### config.mk
export PLATFORM = asap7
export DESIGN_NAME = seven_seg_scanner
export DESIGN_NICKNAME = d
export VERILOG_FILES = /design/src/rtl/seven_seg_scanner.sv
export SDC_FILE = /design/constraint.sdc
export NUM_CORES = 1
export LEC_CHECK = 0
export BUFFER_PORTS_ARGS = -buffer_cell BUFx2_ASAP7_75t_R
export CAP_MARGIN = 20
export CELL_PAD_IN_SITES_DETAIL_PLACEMENT = 1
export CELL_PAD_IN_SITES_GLOBAL_PLACEMENT = 1
export CORE_MARGIN = 1
export CORE_UTILIZATION = 40
export CORNER = TC
export DETAILED_ROUTE_END_ITERATION = 12
export GPL_ROUTABILITY_DRIVEN = 1
export PLACE_DENSITY_LB_ADDON = 0.3
export SLEW_MARGIN = 5
export SYNTH_ARGS = -nofsm -noshare
export SYNTH_HDL_FRONTEND = slang
export SYNTH_SLANG_ARGS = --single-unit
### constraint.sdc
# times in ps, capacitances in fF
create_clock -name i_Clock -period 550 [get_ports i_Clock]
set_clock_uncertainty 5 [all_clocks]
set_input_delay 82.5 -clock i_Clock [delete_from_list [all_inputs] [get_ports i_Clock]]
set_output_delay 82.5 -clock i_Clock [all_outputs]
set_load 2 [all_outputs]
### src/rtl/seven_seg_scanner.sv
// ---------------------------------------------------------------------------
// seven_seg_scanner
//
// Display back-end for the four-digit clock. Takes four BCD digits plus
// per-digit dot and blink controls and time-multiplexes them onto a single
// 8-bit segment bus and four one-hot digit enables. Each digit slot begins
// with a short all-off blanking interval to suppress ghosting. Inputs are
// captured once per scan frame so that a frame is always drawn from one
// coherent set of values. A slow blink phase, derived from the frame count,
// darkens the masked digits on alternate blink half-periods.
//
// Parameters:
//   REFRESH_DIV   clock cycles per digit slot (>= 2)
//   BLANK_CYCLES  all-off cycles at the start of each slot
//                 (1 <= BLANK_CYCLES < REFRESH_DIV)
//   BLINK_FRAMES  full scan frames per blink half-period (>= 1)
//
// Ports:
//   i_Clock       system clock, rising edge
//   i_Reset_n     asynchronous active-low reset
//   i_Enable      display enable; low holds the scan at slot 0, outputs off
//   i_Digits_Bcd  four BCD digits, [3:0] is digit 0, [15:12] is digit 3
//   i_Dots        decimal point per digit, active high
//   i_Blink_Mask  digits that blink, active high
//   o_Segments    {dp,g,f,e,d,c,b,a}, active high, registered
//   o_Digits      one-hot digit enable, bit n selects digit n, registered
//   o_Frame_Tick  one-cycle pulse the cycle after a new snapshot is loaded
//
// Build option:
//   LEADING_ZERO_BLANK_EN  when defined, slot 3 stays dark (dot included)
//                          whenever the captured digit 3 is zero.
// ---------------------------------------------------------------------------
module seven_seg_scanner #(
    parameter int REFRESH_DIV  = 1024,
    parameter int BLANK_CYCLES = 16,
    parameter int BLINK_FRAMES = 64
) (
    input  logic        i_Clock,
    input  logic        i_Reset_n,
    input  logic        i_Enable,
    input  logic [15:0] i_Digits_Bcd,
    input  logic [3:0]  i_Dots,
    input  logic [3:0]  i_Blink_Mask,
    output logic [7:0]  o_Segments,
    output logic [3:0]  o_Digits,
    output logic        o_Frame_Tick
);

    localparam int PW = $clog2(REFRESH_DIV);
    localparam int FW = (BLINK_FRAMES > 1) ? $clog2(BLINK_FRAMES) : 1;

    localparam logic [PW-1:0] P_LAST  = PW'(REFRESH_DIV - 1);
    localparam logic [PW-1:0] P_BLANK = PW'(BLANK_CYCLES);
    localparam logic [FW-1:0] F_LAST  = FW'(BLINK_FRAMES - 1);

    logic [PW-1:0] presc;
    logic [1:0]    slot;
    logic [FW-1:0] frame_cnt;
    logic          blink_phase;
    logic [15:0]   snap_bcd;
    logic [3:0]    snap_dots;
    logic [3:0]    snap_mask;

    logic          frame_start;
    logic          lead_blank;
    logic          show;
    logic [3:0]    bcd_cur;

    // Seven-segment pattern in gfedcba order; non-decimal codes show a dash.
    function automatic logic [6:0] decode(input logic [3:0] v);
        case (v)
            4'd0:    decode = 7'b0111111;
            4'd1:    decode = 7'b0000110;
            4'd2:    decode = 7'b1011011;
            4'd3:    decode = 7'b1001111;
            4'd4:    decode = 7'b1100110;
            4'd5:    decode = 7'b1101101;
            4'd6:    decode = 7'b1111101;
            4'd7:    decode = 7'b0000111;
            4'd8:    decode = 7'b1111111;
            4'd9:    decode = 7'b1101111;
            default: decode = 7'b1000000;
        endcase
    endfunction

    assign frame_start = (presc == '0) && (slot == 2'd0);
    assign bcd_cur     = snap_bcd[{slot, 2'b00} +: 4];

`ifdef LEADING_ZERO_BLANK_EN
    assign lead_blank = (slot == 2'd3) && (snap_bcd[15:12] == 4'd0);
`else
    assign lead_blank = 1'b0;
`endif

    // A digit is lit only after the anti-ghost interval, and only when it is
    // neither in the dark blink half-period nor a suppressed leading zero.
    assign show = (presc >= P_BLANK) && !(blink_phase && snap_mask[slot]) && !lead_blank;

    // Scan counters, snapshot and registered outputs. Disabling parks the
    // scan at the start of a frame so re-enabling begins with a blanking
    // interval and a fresh snapshot; the blink phase survives a disable.
    always_ff @(posedge i_Clock or negedge i_Reset_n) begin
        if (!i_Reset_n) begin
            presc        <= '0;
            slot         <= 2'd0;
            frame_cnt    <= '0;
            blink_phase  <= 1'b0;
            snap_bcd     <= '0;
            snap_dots    <= '0;
            snap_mask    <= '0;
            o_Segments   <= '0;
            o_Digits     <= '0;
            o_Frame_Tick <= 1'b0;
        end else if (!i_Enable) begin
            presc        <= '0;
            slot         <= 2'd0;
            frame_cnt    <= '0;
            o_Segments   <= '0;
            o_Digits     <= '0;
            o_Frame_Tick <= 1'b0;
        end else begin
            o_Frame_Tick <= frame_start;
            if (frame_start) begin
                snap_bcd  <= i_Digits_Bcd;
                snap_dots <= i_Dots;
                snap_mask <= i_Blink_Mask;
            end

            if (show) begin
                o_Digits   <= 4'b0001 << slot;
                o_Segments <= {snap_dots[slot], decode(bcd_cur)};
            end else begin
                o_Digits   <= '0;
                o_Segments <= '0;
            end

            if (presc == P_LAST) begin
                presc <= '0;
                slot  <= slot + 2'd1;
                if (slot == 2'd3) begin
                    if (frame_cnt == F_LAST) begin
                        frame_cnt   <= '0;
                        blink_phase <= ~blink_phase;
                    end else begin
                        frame_cnt <= frame_cnt + FW'(1);
                    end
                end
            end else begin
                presc <= presc + PW'(1);
            end
        end
    end

endmodule

==> reports/metrics.yaml, run 1 <==
setup_path:
  crit_chain: "INVx1 > OA211x2 > AO21x1 > AOI211x1 > AND4x1"
  crit_path_start_kind: "register"
  end_kind: "register"
  cpLargestDelayFamily: "compound AO/OA/AOI/OAI gates"
  worst_path_max_delay_cell: "DFFASRHQNx1"
  worstPathRequired_ps: 586
  slowest_delay_ps: 118
  worst-path-buf-inv: 1
  crit_arrival_ps: 420
  reg2reg_slack_ps: 166
  crit_fanout: 17
  critical_path_class: "register to register"
synthesis:
  synth_flop_cell: "DFFASRHQNx1"
  ys_warn_count: 1
  synth_top_area_frac: 0.5264
  syn-cell-area_um2: 40.33
  ys_seq_area_frac: 0.5264
  synth_seq_cells: 56
  ys_types: 25
  syn_inst: 266
  yosys-top-cells-area: "DFFASRHQNx1 53%, NOR2x1 5.6%, AO21x1 5.4%"
  avgSynthCellArea_um2: 0.1516
  async_flop_share: 1.000
  yosys.area.top_type: "DFFASRHQNx1"
clocking:
  cts_setup_buffers: 0
  clk_pin_slew_ps: 50
  cts_max_level: 2
  cts_hold_buf: 0
  cts_buffer_depth: 2
  clockRootBuffer: "BUFx2"
  post_cts_resized: 0
  clock_latency_ps: 60
  cts_buffers: 5
  numClockSinks: 56
  cts_tree: "done"
global_routing:
  grt_pass1_vias: 2563
  grt_usage: 0.05978
  grt_max_degree: 57
  grt_pass1_wl_um: 1158
  grt_overflow: 0
pwr:
  peakVddDrop_v: 0.001200
  p_leak_nw: 29.49
  power_density_nw_per_um2: 4782
timing:
  tns_ps: 0
  period_minus_slack_ps: 383.6
  drv_slew: 0
  setup_viol: 0
  tightest_slew_ps: 244.7
  period_share: 0.6975
  fmax_mhz: 2607
  max_slew_margin: 0.2354
  finalHoldViolations: 0
  rsz0062_at_grt: "false"
detailed_routing:
  avgViaCountPerCell: 5.991
  drcViolationCount: 0
  first_iter_violations: 98
  vias: 2558
  finalWirelength_um: 692
  ant_nets: 0
  post_drt_wl_per_cell_um: 1.621
  firstDrtPassIters: 2
outcome:
  status: "complete, no violations"
placement:
  io_buffers: 39
  routabilityCongestion: 0.5332
  hpwlAfterDp_um: 504.8
cells_and_area:
  fin_nets: 382
  multiInputGateArea_um2: 16.81
  fillers: 666
  drive_above_1_share: 0.2535
  post-route-util: 0.4896
  n_antenna_cell: 0
  regArea_um2: 21.23
  areaGrowthSynthToFinish_pct: 17.90
  final_cell_mix: "56 x DFFASRHQNx1, 56 x TIEHIx1, 44 x BUFx2"
flow_run:
  cap_viol_max_count: 0
die:
  die_x_um: 12.04
  initial_core_util: 0.4153
  die_h_um: 12.04
  coreArea_um2: 97.10
  io-pin-count: 40
  rows: 36
  die_area_um2: 145.0
min_path:
  hp-class: "primary input to register"
worst register-to-register path, stage delays in order, from the launching register on:
cell         delay, ps
DFFASRHQNx1        118
INVx1               58
OA211x2             58
AO21x1              24
AOI211x1            56
AND4x1              48
cells by family (layout without fill, tap and decap cells):
kind of cell,Yosys count,in the layout,share of synthesized area
simple gates,98,98,0.2187
compound gates,64,64,0.1779
flops,56,56,0.5264
buf+inv,42,76,0.05568
xor+xnor,5,5,0.02025
other cells,1,56,0.001085
per-layer routing:
metal  GRT usage  wire length, µm  vias up
M1             -                -     1011
M2        0.1396              289     1425
M3        0.1166              330      100
M4       0.01520               47       22
M5       0.02217               26        0
M6             0                0        0
M7             0                0        -
path summary, 6_finish.rpt:
check                                start             to  cells after the start
hold / removal             i_Digits_Bcd[3]    snap_bcd[3]                      2
min in group asynchronous        i_Reset_n       presc[7]                      1
max in group asynchronous        i_Reset_n    o_Digits[1]                      1
setup / recovery                   slot[1]  o_Segments[3]                      5
hold reg to reg                blink_phase    blink_phase                      2
setup reg to reg                   slot[1]  o_Segments[3]                      5
stage by stage:
| stage | hold WS (ps) | instance area (µm²) | worst slack (ps) | total power, mW | cells |
|---|---|---|---|---|---|
| floorplan | 56.34 | 42.73 | 219.1 | 0.1657 | 321 |
| global placement | 63.98 | 46.89 | 178.0 | 0.1754 | 420 |
| global route | 23.11 | 47.55 | 145.5 | 0.2373 | 427 |
| finish | 27.89 | 47.55 | 166.4 | 0.2274 | 427 |
| detailed placement | 64.43 | 46.89 | 170.1 | 0.1762 | 420 |
| CTS | 26.13 | 47.55 | 161.9 | 0.2300 | 427 |
state kept, by name, summed over array words and instances, names as in the netlist:
name / flops
o_Digits: 4
o_Segments: 8
snap_mask: 4
presc: 10
slot: 2
snap_bcd: 16
o_Frame_Tick: 1
frame_cnt: 6
blink_phase: 1
snap_dots: 4
Yosys cell counts, drive strengths merged (2+ instances only):
master      n
OR3         7
AOI21       4
DFFASRHQN  56
OA21       10
OR2         5
NAND2      21
OAI22       2
BUF        14
OA211      11
XOR2        4
AO211       3
AOI211      3
INV        28
OR5         3
NOR2       26
AND2        8
OAI21       6
OR4         6
AO21       25
AND4        2
AND3       19
power breakdown:
| group | internal (mW) | total, mW | switching, mW |
|---|---|---|---|
| logic | 0.0308 | 0.0639 | 0.0331 |
| registers | 0.0979 | 0.109 | 0.0108 |
| clock network | 0.0179 | 0.0548 | 0.0368 |
| total | 0.147 | 0.227 | 0.0807 |
cell type report:
cell class | instances | area share
Clock buffer | 6 | 0.01196
Clock inverter | 1 | 0.001840
Inverter | 28 | 0.02576
Tap cell | 72 | 0.04416
Multi-Input combinational cell | 167 | 0.3536
Tie cell | 56 | 0.05152
Sequential cell | 56 | 0.4465
Timing Repair Buffer | 41 | 0.06470
No activity file was read; power rests on OpenSTA's default activity.
==> run 2: changes to the inputs <==
- clock period: 550 -> 390 ps (I/O delays scaled with it)
==> reports/metrics.yaml, run 2 (synthesis gave the netlist of run 1 again) <==
clocking:
  cts_buffers: 5  # unchanged
  clk_pin_slew_ps: 46  # was 50 ps
  cts_setup_buffers: 0  # unchanged
  cts_buffer_depth: 2  # unchanged
  cts_hold_buf: 0  # unchanged
  cts_max_level: 2  # unchanged
  numClockSinks: 56  # unchanged
  clock_latency_ps: 58  # was 60 ps
  cts_tree: "done"  # unchanged
  post_cts_resized: 0  # unchanged
  clockRootBuffer: "BUFx2"  # unchanged
timing:
  layout_setup_ws_ps: 35.84  # was 166.4 ps
  finalHoldViolations: 0  # unchanged
  period_minus_slack_ps: 354.2  # was 383.6 ps
  fmax_mhz: 2824  # was 2607 MHz
  max_slew_margin: 0.1792  # was 0.2354
  tns_ps: 0  # unchanged
  tightest_slew_ps: 262.7  # was 244.7 ps
  drv_slew: 0  # unchanged
  hold_slack_ps: 5.828  # was 27.89 ps
  rsz0062_at_grt: "false"  # unchanged
  period_share: 0.9081  # was 0.6975
  setup_viol: 0  # unchanged
global_routing:
  use_m2: 0.1400  # was 0.1396
  grt_usage: 0.06084  # was 0.05978
  busiest_layer: "M2"  # unchanged
  grt_max_degree: 57  # unchanged
  grt_overflow: 0  # unchanged
  grt_pass1_vias: 2637  # was 2,563
  grt_pass1_wl_um: 1181  # was 1158 µm
  m3_usage: 0.1197  # was 0.1166
  grt_util_m4: 0.01466  # was 0.01520
placement:
  hpwlAfterDp_um: 520.8  # was 504.8 µm
  routabilityCongestion: 0.5690  # was 0.5332
  dp_worst_setup_slack_ps: 43.93  # was 170.1 ps
  io_buffers: 39  # unchanged
  placed_area_um2: 47.12  # was 46.89 µm²
  placed_cells: 422  # was 420
cells_and_area:
  fin_nets: 384  # was 382
  fin_cells: 429  # was 427
  final_cell_area_um2: 47.76  # was 47.55 µm²
  final_cell_mix: "56 x DFFASRHQNx1, 56 x TIEHIx1, 45 x BUFx2"  # was 56 x DFFASRHQNx1, 56 x TIEHIx1, 44 x BUFx2
  n_antenna_cell: 0  # unchanged
  areaGrowthSynthToFinish_pct: 18.44  # was 17.90%
  top_regs: "snap_bcd x16, presc x10, o_Segments x8"  # unchanged
  post-route-util: 0.4919  # was 0.4896
  largest_reg_flops: 16  # unchanged
  regMostFlops: "snap_bcd"  # unchanged
  drive_above_1_share: 0.2577  # was 0.2535
min_path:
  min_from: "i_Digits_Bcd[2]"  # was i_Digits_Bcd[3]
  hp-class: "primary input to register"  # unchanged
  worstHoldEndpoint: "snap_bcd[2]"  # was snap_bcd[3]
  holdPathStages: 2  # unchanged
setup_path:
  slowest_delay_ps: 83  # was 118 ps
  worstPathRequired_ps: 427  # was 586 ps
  worst_r2r_path_depth: 5  # unchanged
  r2r-start: "presc[0]"  # was slot[1]
  crit_arrival_ps: 392  # was 420 ps
  worst-path-buf-inv: 0  # was 1
  crit_fanout: 7  # was 17
  r2r-end: "frame_cnt[3]"  # was o_Segments[3]
  cpLargestDelayFamily: "simple AND/OR/NAND/NOR gates"  # was compound AO/OA/AOI/OAI gates
  crit_chain: "OR5x1 > OR5x1 > OR5x1 > NAND2x1 > OA211x2"  # was INVx1 > OA211x2 > AO21x1 > AOI211x1 > AND4x1
  crit_path_start_kind: "register"  # unchanged
  crit_top_cell: "OR5x1"
  reg2reg_slack_ps: 36  # was 166 ps
  end_kind: "register"  # unchanged
  critical_path_class: "register to register"  # unchanged
  worst_path_max_delay_cell: "DFFASRHQNx1"  # unchanged
detailed_routing:
  firstDrtPassIters: 2  # unchanged
  vias: 2607  # was 2,558
  avgViaCountPerCell: 6.077  # was 5.991
  first_iter_violations: 82  # was 98
  post_drt_wl_per_cell_um: 1.627  # was 1.621 µm
  drcViolationCount: 0  # unchanged
  finalWirelength_um: 698  # was 692 µm
  ant_nets: 0  # unchanged
die:
  die_area_um2: 145.0  # unchanged
  rows: 36  # unchanged
  initial_core_util: 0.4153  # unchanged
  coreArea_um2: 97.10  # unchanged
  die_h_um: 12.04  # unchanged
  die_x_um: 12.04  # unchanged
  io-pin-count: 40  # unchanged
pwr:
  total_power_mw: 0.3202  # was 0.2274 mW
  p_leak_nw: 30.00  # was 29.49 nW
  power_density_nw_per_um2: 6703  # was 4782 nW/µm²
  peakVddDrop_v: 0.001868  # was 0.001200 V
outcome:
  status: "complete, no violations"  # unchanged
flow_run:
  cap_viol_max_count: 0  # unchanged
==> run 2: changes by cell type in the layout (fill, tap and decap cells not counted) <==
| cell | delta |
|---|---|
| BUFx2 | +1 |
| INVx4 | -1 |
| BUFx6f | +1 |
| BUFx3 | +1 |
==> run 2: worst max-delay path by stage <==
stage          cells after the start  slack (ps)      from            to
2_1_floorplan                      5          59  presc[0]  frame_cnt[4]
3_3_place_gp                       5          49  presc[0]  frame_cnt[4]
4_1_cts                            5          37  presc[0]  frame_cnt[3]
6_report                           5          36  presc[0]  frame_cnt[3]
5_1_grt                            5          27  presc[0]  frame_cnt[4]
3_5_place_dp                       5          44  presc[0]  frame_cnt[3]
==> run 2: power breakdown <==
part	total [mW]	internal, mW	switching [mW]
clock network	0.0756	0.0264	0.0492
logic	0.0911	0.0438	0.0473
registers	0.153	0.138	0.0154
==> run 2: layout make-up <==
cell class | instances | area [µm²]
Clock buffer | 7 | 0.6415
Fill cell | 623 | 49.34
Inverter | 28 | 1.225
Multi-Input combinational cell | 167 | 16.81
Sequential cell | 56 | 21.23
Tap cell | 72 | 2.100
Tie cell | 56 | 2.449
Timing Repair Buffer | 43 | 3.310
==> run 2: per-layer routing <==
| metal | wire, µm | part of all wire |
|---|---|---|
| M2 | 297 | 0.43 |
| M3 | 328 | 0.47 |
| M4 | 43 | 0.062 |
| M5 | 29 | 0.042 |
| M6 | 0 | 0 |
| M7 | 0 | 0 |
